==> config.mk <==
export PLATFORM = ihp-sg13g2
export DESIGN_NAME = rca_seq_ctrl
export DESIGN_NICKNAME = d
export VERILOG_FILES = /design/src/rtl/rca_seq_ctrl.sv
export SDC_FILE = /design/constraint.sdc
export NUM_CORES = 1
export LEC_CHECK = 0
export ABC_AREA = 1
export BUFFER_PORTS_ARGS = -buffer_cell sg13g2_buf_2
export CAP_MARGIN = 20
export CORE_MARGIN = 20
export CORE_UTILIZATION = 56
export CTS_BUF_LIST = sg13g2_buf_2
export DETAILED_ROUTE_END_ITERATION = 12
export HOLD_SLACK_MARGIN = 0.12
export PLACE_DENSITY_LB_ADDON = 0.3
export SYNTH_ARGS = -nofsm -noshare
export SYNTH_HDL_FRONTEND = slang
export SYNTH_SLANG_ARGS = --single-unit
==> constraint.sdc <==
create_clock -name clk -period 1.77 [get_ports clk]
set_clock_uncertainty 0.1 [all_clocks]
set_input_delay 0.2655 -clock clk [delete_from_list [all_inputs] [get_ports clk]]
set_output_delay 0.2655 -clock clk [all_outputs]
set_load 0.02 [all_outputs]
==> src/rtl/rca_seq_ctrl.sv <==
// Chunk-serial ripple-carry adder: one CHUNK-bit slice per clock, LS chunk first,
// with valid/ready on both sides. Define RCA_SEQ_CTRL_SUB_EN to add the subtract mode (port sub).
module rca_seq_ctrl #(
  parameter int unsigned WIDTH = 16,
  parameter int unsigned CHUNK = 4
) (
  input  logic             clk,
  input  logic             rst_n,
  input  logic             in_valid,
  output logic             in_ready,
  input  logic [WIDTH-1:0] a,
  input  logic [WIDTH-1:0] b,
`ifdef RCA_SEQ_CTRL_SUB_EN
  input  logic             sub,
`endif
  output logic             out_valid,
  input  logic             out_ready,
  output logic [WIDTH-1:0] sum,
  output logic             carry_out,
  output logic             busy
);

  localparam int unsigned NCHUNK = WIDTH / CHUNK;
  localparam int unsigned IDXW   = (NCHUNK > 1) ? $clog2(NCHUNK) : 1;
  localparam logic [IDXW-1:0]  LAST_IDX = IDXW'(NCHUNK - 1);
  localparam logic [WIDTH-1:0] CMASK    = WIDTH'({CHUNK{1'b1}});

  typedef enum logic [1:0] {IDLE, RUN, DONE} state_t;

  state_t            state, state_n;
  logic [WIDTH-1:0]  a_q, b_q;
  logic              carry_q;
  logic [IDXW-1:0]   idx_q;
  logic              sub_c;
  logic              accept_c, step_c, last_c;
  logic [31:0]       shamt_c;
  logic [CHUNK-1:0]  a_chunk_c, b_chunk_c, slice_sum_c;
  logic              slice_cout_c, ripple_c;

`ifdef RCA_SEQ_CTRL_SUB_EN
  assign sub_c = sub;
`else
  assign sub_c = 1'b0;
`endif

  // State register
  always_ff @(posedge clk or negedge rst_n) begin
    if (!rst_n) state <= IDLE;
    else        state <= state_n;
  end

  // Next-state logic
  always_comb begin
    state_n = state;
    case (state)
      IDLE:    if (in_valid && in_ready) state_n = RUN;
      RUN:     if (idx_q == LAST_IDX)    state_n = DONE;
      DONE:    if (out_ready)            state_n = IDLE;
      default: state_n = IDLE;
    endcase
  end

  // Datapath controls decoded from the current state
  always_comb begin
    accept_c = 1'b0;
    step_c   = 1'b0;
    last_c   = 1'b0;
    case (state)
      IDLE: accept_c = in_valid && in_ready;
      RUN: begin
        step_c = 1'b1;
        last_c = (idx_q == LAST_IDX);
      end
      default: ;
    endcase
  end

  // CHUNK-bit ripple-carry slice on the chunk selected by idx
  always_comb begin
    shamt_c      = 32'(idx_q) * CHUNK;
    a_chunk_c    = CHUNK'(a_q >> shamt_c);
    b_chunk_c    = CHUNK'(b_q >> shamt_c);
    slice_sum_c  = '0;
    ripple_c     = carry_q;
    for (int i = 0; i < int'(CHUNK); i++) begin
      slice_sum_c[i] = a_chunk_c[i] ^ b_chunk_c[i] ^ ripple_c;
      ripple_c       = (a_chunk_c[i] & b_chunk_c[i]) | (ripple_c & (a_chunk_c[i] ^ b_chunk_c[i]));
    end
    slice_cout_c = ripple_c;
  end

  // Operand/carry/index registers and registered outputs
  always_ff @(posedge clk or negedge rst_n) begin
    if (!rst_n) begin
      a_q       <= '0;
      b_q       <= '0;
      carry_q   <= 1'b0;
      idx_q     <= '0;
      in_ready  <= 1'b0;
      out_valid <= 1'b0;
      busy      <= 1'b0;
      sum       <= '0;
      carry_out <= 1'b0;
    end else begin
      in_ready  <= (state_n == IDLE);
      out_valid <= (state_n == DONE);
      busy      <= (state_n != IDLE);
      if (accept_c) begin
        // Subtraction is a + ~b + 1: invert b once at capture, seed the carry with 1
        a_q     <= a;
        b_q     <= sub_c ? ~b : b;
        carry_q <= sub_c;
        idx_q   <= '0;
      end else if (step_c) begin
        sum     <= (sum & ~(CMASK << shamt_c)) | (WIDTH'(slice_sum_c) << shamt_c);
        carry_q <= slice_cout_c;
        idx_q   <= last_c ? '0 : idx_q + IDXW'(1);
        if (last_c) carry_out <= slice_cout_c;
      end
    end
  end

endmodule
==> results by group, run 1 <==
Drt
  • Number of DRC violations after detailed-routing iteration 0: 53
  • WL final: 8.49 mm
  • Mean routed wirelength per cell: 23.6 microns
  • Number of remaining DRC errors: 0
  • Detailed Routing Iterations Pass 1: 4
  • Total via count after detailed routing: 2037
  • Number of nets with antenna violations after routing: 0
  • Via-per-instance ratio: 5.66

Pwr
  • Clk network pwr share: 6.8%
  • Sequential cell fraction of total power: 55.4%
  • Pwr per Cell Area: 862 nW/um^2
  • Fraction of power spent switching nets: 31.2%
  • Static Leakage: 172 nW
  • Power Internal: 0.00348 W
  • P_sw: 0.00158 W
  • Combinational fraction of design power: 37.9%
  • Worst vdd ir: 23.0 mV

Setup path
  • Worst reg2reg path startpoint: idx_q[1]$_DFFE_PN0P_
  • Delay of the slowest cell on the worst path: 300 ps
  • Data arrival at the endpoint of the critical path: 1630 ps
  • Cells along the critical path: inv_2 > nor2_2 > nand2_1 > o21ai_1 > nor2_1 > nand2_2 > nand2_2 > o21ai_1 > nand2_2 > nand2_2 > nand2_2 > nand2_2 > nand2_1 > nand2_1
  • Most numerous cell on the critical path: sg13g2_nand2_2
  • Required time reported for the critical path endpoint: 1820 ps
  • Register-to-register path setup slack: 190 ps
  • Worst reg-to-reg path cell count: 14
  • Critical path's top delay family: simple AND/OR/NAND/NOR gates
  • Crit-path max FO: 8
  • Number of buffers and inverters on the critical path: 1
  • Slowest cell on the critical path: sg13g2_dfrbpq_1
  • Setup crit end kind: flop
  • Critical path launch point type: flop
  • Start-to-end type of the worst setup path: reg -> reg
  • Reg2Reg Capture Point: carry_q$_DFFE_PN0P_

Clock network
  • # Post-CTS Setup Buffers: 0
  • Max Root-Sink Buffers: 2
  • TritonCTS buffer count: 9
  • Number of levels the H-tree was split into: 3
  • Source-to-sink clock delay at the later pin of the worst-skew pair: 270 ps
  • TritonCTS clock tree: done
  • TritonCTS sink count: 56
  • Clk root buf: sg13g2_buf_2
  • CTS clock-pin slew for the worst setup and hold paths: 70 ps

STA
  • Final WS setup: 186 ps
  • Final count of pins violating max slew: 0
  • Final critical delay including setup and external delays: 1580 ps
  • Finish-stage setup viols: 0
  • Setup tns final: 0 ps
  • Final cycle utilization of the critical path: 89.5%
  • Hold Violations, Final: 0
  • Max Freq: 631 MHz
  • Relative max-transition margin: 88.0%
  • Max-fanout violation count: 0
  • Worst slew pin tran: 302 ps
  • Unrepaired setup endpoints after global routing: false

Hold path
  • Kind of path behind the tightest hold check: reg -> reg
  • Launch instance of the worst min-delay path: carry_out$_DFFE_PN0P_
  • Hold path endpoint: carry_out$_DFFE_PN0P_
  • Hold Crit Depth: 2

Logic synthesis
  • Unique cell type count in the Yosys netlist: 21
  • Compound-Gate Fraction of Synth Area: 6.55%
  • Synthesized Nets: 280
  • Cell types with the largest area share after synthesis: sg13g2_dfrbpq_1 59%, sg13g2_mux2_1 11%, sg13g2_nand2_1 6.6%
  • Prevailing post-synth register cell: sg13g2_dfrbpq_1
  • Most frequent cells after synthesis: 56 x sg13g2_dfrbpq_1, 42 x sg13g2_nand2_1, 28 x sg13g2_mux2_1
  • Synthesized instance count: 244
  • Library cell occupying the most area in the post-synthesis netlist: sg13g2_dfrbpq_1
  • Main combinational cell family by area after synthesis: simple AND/OR/NAND/NOR gates
  • Yosys warns: 1
  • Post-synthesis cell area: 4630 sq um
  • Simple-gate area share of the yosys netlist: 18.1%
  • Most instantiated library cell after synthesis: sg13g2_dfrbpq_1
  • Number of flip-flops and latches in the synthesized netlist: 56
  • Mean instance size in the synthesized netlist: 19.0 sq um
  • Fraction of synthesized cell area in xor and xnor cells: 1.57%
  • Share of synthesized area occupied by flip-flops and latches: 59.3%
  • Share of Yosys cell area claimed by the top area cell type: 59.3%
  • Fraction of synthesized area in multiplexers: 11.0%

Placement
  • Routability cong.: 0.504
  • Area post-placement: 5230 sq um
  • HPWL after detailed placement: 6.21 mm
  • DP Worst Slack: 181 ps
  • PortBufs: 55

Finish
  • Ant. Diodes: 0
  • Fraction of final layout cells with drive strength greater than 1: 24.2%
  • Layout area overhead: 26.8%
  • Fin area: 5870 sq um
  • Net count reported at finish: 398

Global route
  • Residual overflow from global routing: 0
  • Number of antenna violations at the first check in global routing: 0
  • Total routing usage reported by global routing: 7.02%
  • Largest net degree at the start of global routing: 9
  • Number of global-route vias before repair: 2106
  • Global-route wire length before repair: 13.5 mm

Floorplan
  • Core Rows: 23
  • Well-Tap Cells: 0
  • Initial cell density of the core: 58.7%
  • Number of top-level pins: 56
  • Die outline area: 17100 sq um
  • Core Box Area: 7890 sq um
  • Die height: 131 microns
  • Chip width: 131 microns

Job
  • Number of max-capacitance violations reported: 0

Run status
  • Result of the run: finished, final reports clean
-- state kept, by name (all words and copies together) (netlist names) --
name and count:
b_q 16, in_ready 1, carry_out 1, idx_q 2, carry_q 1, a_q 16
sum 16, out_valid 1, busy 1, state 1
-- cells by family (layout without fill, tap and decap cells) --
logic type	count (synthesis)	in the layout
compound gates	32	32
xor+xnor	5	5
mux	28	28
simple gates	102	102
flops	56	56
buf+inv	21	137
-- worst max-delay path by stage --
stage / start / endpoint / depth (start not counted)
CTS: idx_q[0]$_DFFE_PN0P_ / carry_q$_DFFE_PN0P_ / 14
floorplan: idx_q[0]$_DFFE_PN0P_ / carry_q$_DFFE_PN0P_ / 14
global placement: idx_q[0]$_DFFE_PN0P_ / sum[3]$_DFFE_PN0P_ / 11
detailed placement: idx_q[0]$_DFFE_PN0P_ / carry_q$_DFFE_PN0P_ / 14
finish: idx_q[1]$_DFFE_PN0P_ / carry_q$_DFFE_PN0P_ / 14
global route: idx_q[1]$_DFFE_PN0P_ / carry_q$_DFFE_PN0P_ / 14
-- metal layers --
metal   part of all wire [%]  vias to the layer above  global-route usage, %  wire (microns)
Metal5                     0                        -                      0               0
Metal4                   1.1                        0                      0              90
Metal3                    45                       31                   10.9            3850
Metal2                    54                      919                   18.1            4540
Metal1                     -                     1087                      -               -
-- placed cells by master (no fill, tap or decap) --
cell type / synthesis / layout
sg13g2_dfrbpq_1: 56 / 55
sg13g2_inv_2: 3 / 3
sg13g2_xnor2_1: 3 / 3
sg13g2_nor2_1: 25 / 25
sg13g2_nand2_2: 10 / 10
sg13g2_nor2_2: 6 / 6
sg13g2_mux2_1: 28 / 28
sg13g2_a22oi_1: 4 / 4
sg13g2_xor2_1: 2 / 2
sg13g2_dlygate4sd3_1: 0 / 34
sg13g2_nor2b_1: 1 / 1
sg13g2_o21ai_1: 7 / 7
sg13g2_nand2b_1: 1 / 1
sg13g2_nand2_1: 42 / 42
sg13g2_and2_1: 1 / 1
sg13g2_nand3b_1: 1 / 1
sg13g2_dfrbpq_2: 0 / 1
sg13g2_inv_1: 12 / 12
sg13g2_nand3_1: 15 / 15
sg13g2_buf_1: 4 / 22
sg13g2_buf_2: 0 / 66
sg13g2_a21oi_1: 20 / 20
sg13g2_a21oi_2: 1 / 1
-- area by class of cell --
type | instances | area (sq um)
inverters | 15 | 87.1
fillers | 336 | 2020
clock buffers | 9 | 81.6
repair buffers | 113 | 1230
flip-flops and latches | 56 | 2750
multi-input cells | 167 | 1720
-- tightest hold or removal path: stages (launching register included) --
cell and delay, ps:
sg13g2_dfrbpq_1 200, sg13g2_nand2_1 40, sg13g2_nand2_1 40
-- stage by stage --
step / utilization, % / instances / power (W) / hold slack [ps]
6_report: 74.4 / 360 / 0.00506 / 202
5_1_grt: 74.4 / 360 / 0.00536 / 216
4_1_cts: 74.4 / 360 / 0.00507 / 205
3_5_place_dp: 66.3 / 317 / 0.00470 / 184
3_3_place_gp: 66.3 / 317 / 0.00466 / 186
2_1_floorplan: - / 244 / 0.00416 / 171
-- timing repair --
action / 4_1_cts / 5_1_grt
endpoints found under the setup margin: 0 / 1
hold buffers: 34 / 0
endpoints found under the hold margin: 37 / 0
gates resized for setup: 0 / 1
-- power by group through the flow --
stage	clock (W)	combinational (W)	sequential, W
2_1_floorplan	0	0.00130	0.00286
3_3_place_gp	0	0.00182	0.00283
3_5_place_dp	0	0.00186	0.00284
4_1_cts	0.000350	0.00191	0.00280
5_1_grt	0.000397	0.00212	0.00285
6_report	0.000342	0.00191	0.00280
No activity file was read; power rests on OpenSTA's default activity.
==> run 2: changes to the inputs <==
--- a/config.mk
+++ b/config.mk
@@ -8,7 +8,7 @@
 export ABC_AREA = 1
 export BUFFER_PORTS_ARGS = -buffer_cell sg13g2_buf_2
 export CAP_MARGIN = 20
-export CORE_MARGIN = 20
+export CORE_MARGIN = 25
 export CORE_UTILIZATION = 56
 export CTS_BUF_LIST = sg13g2_buf_2
 export DETAILED_ROUTE_END_ITERATION = 12
==> run 2 against run 1 <==
  * Non-clock buffer count decreased by 4
  * First-iteration DRC count grew 110%
  * Power fell by 0.20%
  * Fmax decreased by 2.0%
  * Final cell count down 1.1%
  * Sequential share of layout area increased by 0.29 points
  * Register-to-register slack lost 30 ps
  * Combinational power barely moved
  * Clock power about the same
  * Critical path depth decreased by 1
==> results by group, run 2 (synthesis results as in run 1) <==
Pwr
  • Worst vdd ir: 19.4 mV (-15%)
  • Fraction of power spent switching nets: 31.2% (about the same)
  • Combinational fraction of design power: 37.8% (about the same)
  • Tot Pwr: 0.00505 W (-0.20%)
  • P_sw: 0.00157 W (-0.20%)
  • Sequential cell fraction of total power: 55.4% (about the same)
  • Power Internal: 0.00347 W (-0.20%)
  • Clk network pwr share: 6.8% (about the same)
  • Static Leakage: 170 nW (-1.1%)
  • Pwr per Cell Area: 866 nW/um^2 (+0.48%)

Clock network
  • Number of levels the H-tree was split into: 3 (unchanged)
  • CTS clock-pin slew for the worst setup and hold paths: 80 ps (about the same)
  • TritonCTS buffer count: 9 (unchanged)
  • TritonCTS sink count: 56 (unchanged)
  • Source-to-sink clock delay at the later pin of the worst-skew pair: 270 ps (about the same)
  • Number of gates resized after CTS: 0 (unchanged)
  • TritonCTS clock tree: done
  • Clk root buf: sg13g2_buf_2
  • Max Root-Sink Buffers: 2 (unchanged)

STA
  • Max Freq: 619 MHz (-2.0%)
  • Final cycle utilization of the critical path: 91.3% (+1.8 points)
  • Worst hold margin: 210 ps (+8.32 ps)
  • Relative max-transition margin: 83.5% (-4.5 points)
  • Hold Violations, Final: 0 (unchanged)
  • Finish-stage setup viols: 0 (unchanged)
  • Unrepaired setup endpoints after global routing: false
  • Worst slew pin tran: 414 ps (+112 ps)
  • Setup tns final: 0 ps (unchanged)
  • Final count of pins violating max slew: 0 (unchanged)
  • Final critical delay including setup and external delays: 1620 ps (+31.6 ps)
  • Max-fanout violation count: 0 (unchanged)

Setup path
  • Setup crit end kind: flop
  • Crit-path max FO: 6 (-2)
  • Slowest cell on the critical path: sg13g2_dfrbpq_1
  • Start-to-end type of the worst setup path: reg -> reg
  • Data arrival at the endpoint of the critical path: 1670 ps (+40 ps)
  • Delay of the slowest cell on the worst path: 270 ps (-30 ps)
  • Cells along the critical path: buf_1 > nand2_2 > o21ai_1 > nor2_1 > nand2_2 > nand2_2 > o21ai_1 > nand2_2 > nand2_2 > nand2_2 > nand2_2 > nand2_1 > nand2_1
  • Most numerous cell on the critical path: sg13g2_nand2_2
  • Critical path launch point type: flop
  • Required time reported for the critical path endpoint: 1820 ps (about the same)

Finish
  • Most common library cell in the layout ignoring fill and taps: sg13g2_buf_2
  • Final cell utilization of the core: 74.3% (-0.11 points)
  • Ant. Diodes: 0 (unchanged)
  • Net count reported at finish: 394 (-1.0%)
  • Largest registers in the final layout: a_q: 16 flops, b_q: 16 flops, sum: 16 flops
  • Most frequent cells in the layout: 66 x sg13g2_buf_2, 56 x sg13g2_dfrbpq_1, 42 x sg13g2_nand2_1
  • Layout area overhead: 25.9%
  • Fin area: 5830 sq um (-0.68%)
  • Fraction of final layout cells with drive strength greater than 1: 24.2% (about the same)

Floorplan
  • Core Rows: 23 (unchanged)
  • Die height: 141 microns (+7.6%)
  • Core Box Area: 7850 sq um (-0.53%)
  • Well-Tap Cells: 0 (unchanged)
  • Chip width: 141 microns (+7.6%)
  • Die outline area: 19900 sq um (+16%)
  • Number of top-level pins: 56 (unchanged)
  • Initial cell density of the core: 59.0% (+0.31 points)

Global route
  • Residual overflow from global routing: 0 (unchanged)
  • Largest net degree at the start of global routing: 9 (unchanged)
  • Global-route wire length before repair: 14.0 mm (+4.0%)
  • Number of antenna violations at the first check in global routing: 0 (unchanged)
  • Number of global-route vias before repair: 2162 (+2.7%)
  • Total routing usage reported by global routing: 6.39% (-0.63 points)

Placement
  • Routability cong.: 0.515 (+2.3%)
  • PortBufs: 55 (unchanged)
  • Area post-placement: 5210 sq um (-0.42%)
  • HPWL after detailed placement: 6.86 mm (+10%)

Drt
  • Number of DRC violations after detailed-routing iteration 0: 111 (+110%)
  • Via-per-instance ratio: 5.68 (+0.38%)
  • Number of nets with antenna violations after routing: 0 (unchanged)
  • Total via count after detailed routing: 2022 (-0.74%)
  • WL final: 8.82 mm (+4.0%)
  • Number of remaining DRC errors: 0 (unchanged)
  • Mean routed wirelength per cell: 24.8 microns (+5.1%)
  • Detailed Routing Iterations Pass 1: 4 (unchanged)

Job
  • Number of max-capacitance violations reported: 0 (unchanged)

Hold path
  • Kind of path behind the tightest hold check: reg -> reg

Run status
  • Result of the run: finished, final reports clean
[run 2: cell types whose count changed in the layout (fill, tap and decap cells not counted), sizes merged]
cell and change:
buf -3, dlygate4sd3 -1
[run 2: stage by stage]
stage               worst slack (ps)  instances
global placement                 256        314
detailed placement               191        314
finish                           154        356
floorplan                        434        244
global route                    6.95        356
CTS                              160        356
[run 2: path summary, 6_finish.rpt]
check,from,endpoint,slack (ps),depth (start not counted)
max,idx_q[0]$_DFFE_PN0P_,carry_out$_DFFE_PN0P_,150,13
min,sum[7]$_DFFE_PN0P_,sum[7]$_DFFE_PN0P_,210,2
max reg2reg,idx_q[0]$_DFFE_PN0P_,carry_out$_DFFE_PN0P_,150,13
min reg2reg,sum[7]$_DFFE_PN0P_,sum[7]$_DFFE_PN0P_,210,2
max in group asynchronous,rst_n,sum[8]$_DFFE_PN0P_,1010,3
min in group asynchronous,rst_n,a_q[10]$_DFFE_PN0P_,270,2
[run 2: power by group through the flow]
stage          clock network (W)  registers [W]  logic (W)
3_3_place_gp                   0        0.00283    0.00181
4_1_cts                 0.000358        0.00280    0.00192
3_5_place_dp                   0        0.00284    0.00187
6_report                0.000344        0.00280    0.00191
5_1_grt                 0.000404        0.00285    0.00214
2_1_floorplan                  0        0.00286    0.00130
[run 2: routing by layer]
layer	wire, microns	global-route usage, %	vias up
Metal5	0	0	-
Metal4	227	0	0
Metal3	4130	10.5	50
Metal2	4460	15.7	895
Metal1	-	-	1077
[run 2: area by class of cell]
| class | instances | area, sq um |
|---|---|---|
| clock buffer | 9 | 81.6 |
| fill | 339 | 2020 |
| inverter | 15 | 87.1 |
| multi-input combinational | 167 | 1720 |
| sequential | 56 | 2740 |
| timing repair buffer | 109 | 1190 |
[run 2: timing repair]
| item | CTS | global route |
|---|---|---|
| hold buffers | 33 | 0 |
| hold endpoints to repair | 34 | 0 |
| setup buffers | 0 | 0 |
| setup endpoints to repair | 0 | 0 |
[run 2: critical path: cells and delay by family (launching register included)]
family	cells	cell delay [ps]
compound gates	2	310
buf+inv	1	170
flops	1	270
simple gates	10	650
==> run 3: changes to the inputs <==
--- a/config.mk
+++ b/config.mk
@@ -5,7 +5,6 @@
 export SDC_FILE = /design/constraint.sdc
 export NUM_CORES = 1
 export LEC_CHECK = 0
-export ABC_AREA = 1
 export BUFFER_PORTS_ARGS = -buffer_cell sg13g2_buf_2
 export CAP_MARGIN = 20
 export CORE_MARGIN = 25
==> run 3 against run 2 <==
  * Fmax is 2.7% higher
  * Utilization is 0.25 points lower
  * Wire length is 6.4% lower
  * Area after synthesis is 0.12% higher
==> results by group, run 3 <==
Placement
  • Number of cells in the design after placement: 250 (-20%)
  • Routability cong.: 0.518 (+0.62%)
  • HPWL after detailed placement: 6.10 mm (-11%)
  • PortBufs: 55 (unchanged)

STA
  • Unrepaired setup endpoints after global routing: false
  • Max-fanout violation count: 0 (unchanged)
  • Worst slew pin tran: 273 ps (-140 ps)
  • Relative max-transition margin: 89.1% (+5.6 points)
  • Final critical delay including setup and external delays: 1570 ps (-41.8 ps)
  • Final count of pins violating max slew: 0 (unchanged)
  • Hold Violations, Final: 0 (unchanged)
  • Finish-stage setup viols: 0 (unchanged)
  • Final cycle utilization of the critical path: 88.9% (-2.4 points)
  • Setup tns final: 0 ps (unchanged)
  • Max Freq: 635 MHz (+2.7%)

Setup path
  • Delay of the slowest cell on the worst path: 370 ps (+100 ps)
  • CP endpoint: sum[10]$_DFFE_PN0P_
  • Start-to-end type of the worst setup path: reg -> reg
  • Worst setup startpoint: idx_q[1]$_DFFE_PN0P_
  • Worst reg-to-reg path cell count: 5 (-8)
  • Register-to-register path setup slack: 200 ps (+40 ps)
  • Crit-path max FO: 8 (+2)
  • Number of buffers and inverters on the critical path: 0 (-1)
  • Setup crit end kind: flop
  • Worst path depth: 5 (-8)
  • Worst reg2reg path startpoint: idx_q[1]$_DFFE_PN0P_
  • Slowest cell on the critical path: sg13g2_dfrbpq_1
  • Reg2Reg Capture Point: sum[10]$_DFFE_PN0P_
  • Data arrival at the endpoint of the critical path: 1610 ps (-60 ps)
  • Required time reported for the critical path endpoint: 1810 ps (about the same)
  • Critical path's top delay family: multiplexers
  • Cells along the critical path: mux4_1 > a22oi_1 > a21oi_2 > xnor2_1 > mux2_1
  • Critical path launch point type: flop

Job
  • Number of max-capacitance violations reported: 0 (unchanged)

Logic synthesis
  • Unique cell type count in the Yosys netlist: 26 (+24%)
  • Synthesized instance count: 184 (-25%)
  • Number of flip-flops and latches in the synthesized netlist: 56 (unchanged)
  • Share of synthesized area occupied by flip-flops and latches: 59.2% (-0.070 points)
  • Share of Yosys cell area claimed by the top area cell type: 59.2% (-0.070 points)
  • Prevailing post-synth register cell: sg13g2_dfrbpq_1
  • Synthesized Nets: 220 (-21%)
  • Cell types with the largest area share after synthesis: sg13g2_dfrbpq_1 59%, sg13g2_mux2_1 18%, sg13g2_mux4_1 6.6%
  • Mean instance size in the synthesized netlist: 25.2 sq um (+33%)
  • Library cell occupying the most area in the post-synthesis netlist: sg13g2_dfrbpq_1
  • Yosys warns: 1 (unchanged)
  • Most instantiated library cell after synthesis: sg13g2_dfrbpq_1
  • Most frequent cells after synthesis: 56 x sg13g2_dfrbpq_1, 46 x sg13g2_mux2_1, 11 x sg13g2_nor2_1
  • Post-synthesis cell area: 4630 sq um (+0.12%)

Global route
  • Residual overflow from global routing: 0 (unchanged)
  • Number of antenna violations at the first check in global routing: 0 (unchanged)
  • Largest net degree at the start of global routing: 9 (unchanged)
  • Global-route wire length before repair: 12.9 mm (-7.9%)
  • Number of global-route vias before repair: 1864 (-14%)
  • Total routing usage reported by global routing: 5.92% (-0.47 points)

Finish
  • Filler cell count: 304 (-10%)
  • Ant. Diodes: 0 (unchanged)
  • Net count reported at finish: 331 (-16%)
  • Non-filler instance count after layout: 293 (-18%)
  • Fraction of final layout cells with drive strength greater than 1: 24.2% (+0.075 points)
  • Most frequent cells in the layout: 68 x sg13g2_buf_2, 55 x sg13g2_dfrbpq_1, 46 x sg13g2_mux2_1
  • Most common library cell in the layout ignoring fill and taps: sg13g2_buf_2
  • Layout area overhead: 25.3%
  • Largest registers in the final layout: a_q: 16 flops, b_q: 16 flops, sum: 16 flops

Hold path
  • Kind of path behind the tightest hold check: reg -> reg
  • Launch instance of the worst min-delay path: sum[11]$_DFFE_PN0P_

Clock network
  • TritonCTS sink count: 56 (unchanged)
  • CTS clock-pin slew for the worst setup and hold paths: 70 ps (about the same)
  • TritonCTS clock tree: done
  • Clk root buf: sg13g2_buf_2
  • Source-to-sink clock delay at the later pin of the worst-skew pair: 260 ps (about the same)
  • TritonCTS buffer count: 9 (unchanged)
  • Number of levels the H-tree was split into: 3 (unchanged)
  • Max Root-Sink Buffers: 2 (unchanged)

Floorplan
  • Die outline area: 19900 sq um (about the same)
  • Number of top-level pins: 56 (unchanged)
  • Die height: 141 microns (about the same)
  • Well-Tap Cells: 0 (unchanged)
  • Core Rows: 23 (unchanged)
  • Chip width: 141 microns (about the same)
  • Core Box Area: 7850 sq um (unchanged)
  • Initial cell density of the core: 59.0% (+0.069 points)

Drt
  • WL final: 8.26 mm (-6.4%)
  • Total via count after detailed routing: 1758 (-13%)
  • Number of remaining DRC errors: 0 (unchanged)
  • Via-per-instance ratio: 6.00 (+5.6%)
  • Mean routed wirelength per cell: 28.2 microns (+14%)
  • Metal2 routed wirelength after detailed routing: 4.52 mm (+1.3%)
  • Detailed Routing Iterations Pass 1: 4 (unchanged)
  • Metal3 wirelength from detailed routing: 3.62 mm (-12%)
  • Number of nets with antenna violations after routing: 0 (unchanged)
  • Metal4 routed wirelength: 109 microns (-52%)
  • Number of DRC violations after detailed-routing iteration 0: 131 (+18%)

Run status
  • Result of the run: finished, final reports clean
run 3: cell count changes in the layout (fill, tap and decap cells not counted), sizes merged, moves of 3 or more:
cell,delta
mux2,+18
nand3,-15
inv,-9
nand2,-47
nor2b,+3
a21oi,-17
nor2,-20
mux4,+8
nor3,+4
a21o,+5
run 3: worst reg2reg max path, delay by kind of cell, from the launching register on:
kind	cells	stage delay, ps
AO/OA/AOI/OAI	2	320
multiplexers	2	500
flip-flops	1	370
XOR/XNOR	1	180
run 3: repair_timing:
action	CTS	global route
setup buffers	0	0
hold buffers	33	1
setup endpoints to repair	0	4
resized for setup	0	1
endpoints found under the hold margin	34	4
run 3: cell type report:
type | instances | area (sq um) | area share [%]
Multi-Input combinational cell | 113 | 1740 | 30.0
Clock buffer | 9 | 81.6 | 1.41
Timing Repair Buffer | 109 | 1210 | 20.8
Inverter | 6 | 32.7 | 0.563
Sequential cell | 56 | 2750 | 47.3
run 3: metal layers:
layer	vias up	global-route usage (%)	share of wire, %
Metal1	929	-	-
Metal5	-	0	0.012
Metal3	26	9.13	44
Metal2	801	15.2	55
Metal4	2	0.0703	1.3
run 3: how the worst min path moves through the flow:
stage	cells past startpoint	end	slack (ps)
final	2	sum[11]$_DFFE_PN0P_	220
after global routing	2	sum[7]$_DFFE_PN0P_	240
after CTS	1	out_valid$_DFF_PN0_	130
after detailed placement	2	sum[7]$_DFFE_PN0P_	200
after global placement	2	sum[15]$_DFFE_PN0P_	190
after floorplan	1	b_q[10]$_DFFE_PN0P_	200
run 3: cell families (layout without fill, tap and decap cells):
kind of cell / after synthesis / in the layout / synth area share, %
and+or+nand+nor: 34 / 34 / 6.50
xor gates and xnor gates: 7 / 7 / 2.19
DFF: 56 / 56 / 59.2
buffers and inverters: 15 / 124 / 3.21
AOI/OAI and AO/OA: 18 / 18 / 4.27
muxes: 54 / 54 / 24.6
run 3: per-stage QoR:
step	utilization [%]	setup WS [ps]	cell area, sq um	hold slack [ps]
3_3_place_gp	65.9	211	5170	192
3_5_place_dp	65.9	130	5170	197
6_report	74.0	196	5810	220
2_1_floorplan	-	482	4630	199
4_1_cts	73.8	116	5790	126
5_1_grt	74.0	96.3	5810	240
Power of run 3 is not shown: default switching activity piles up to over one toggle a cycle in this logic, so the estimate is an artifact.
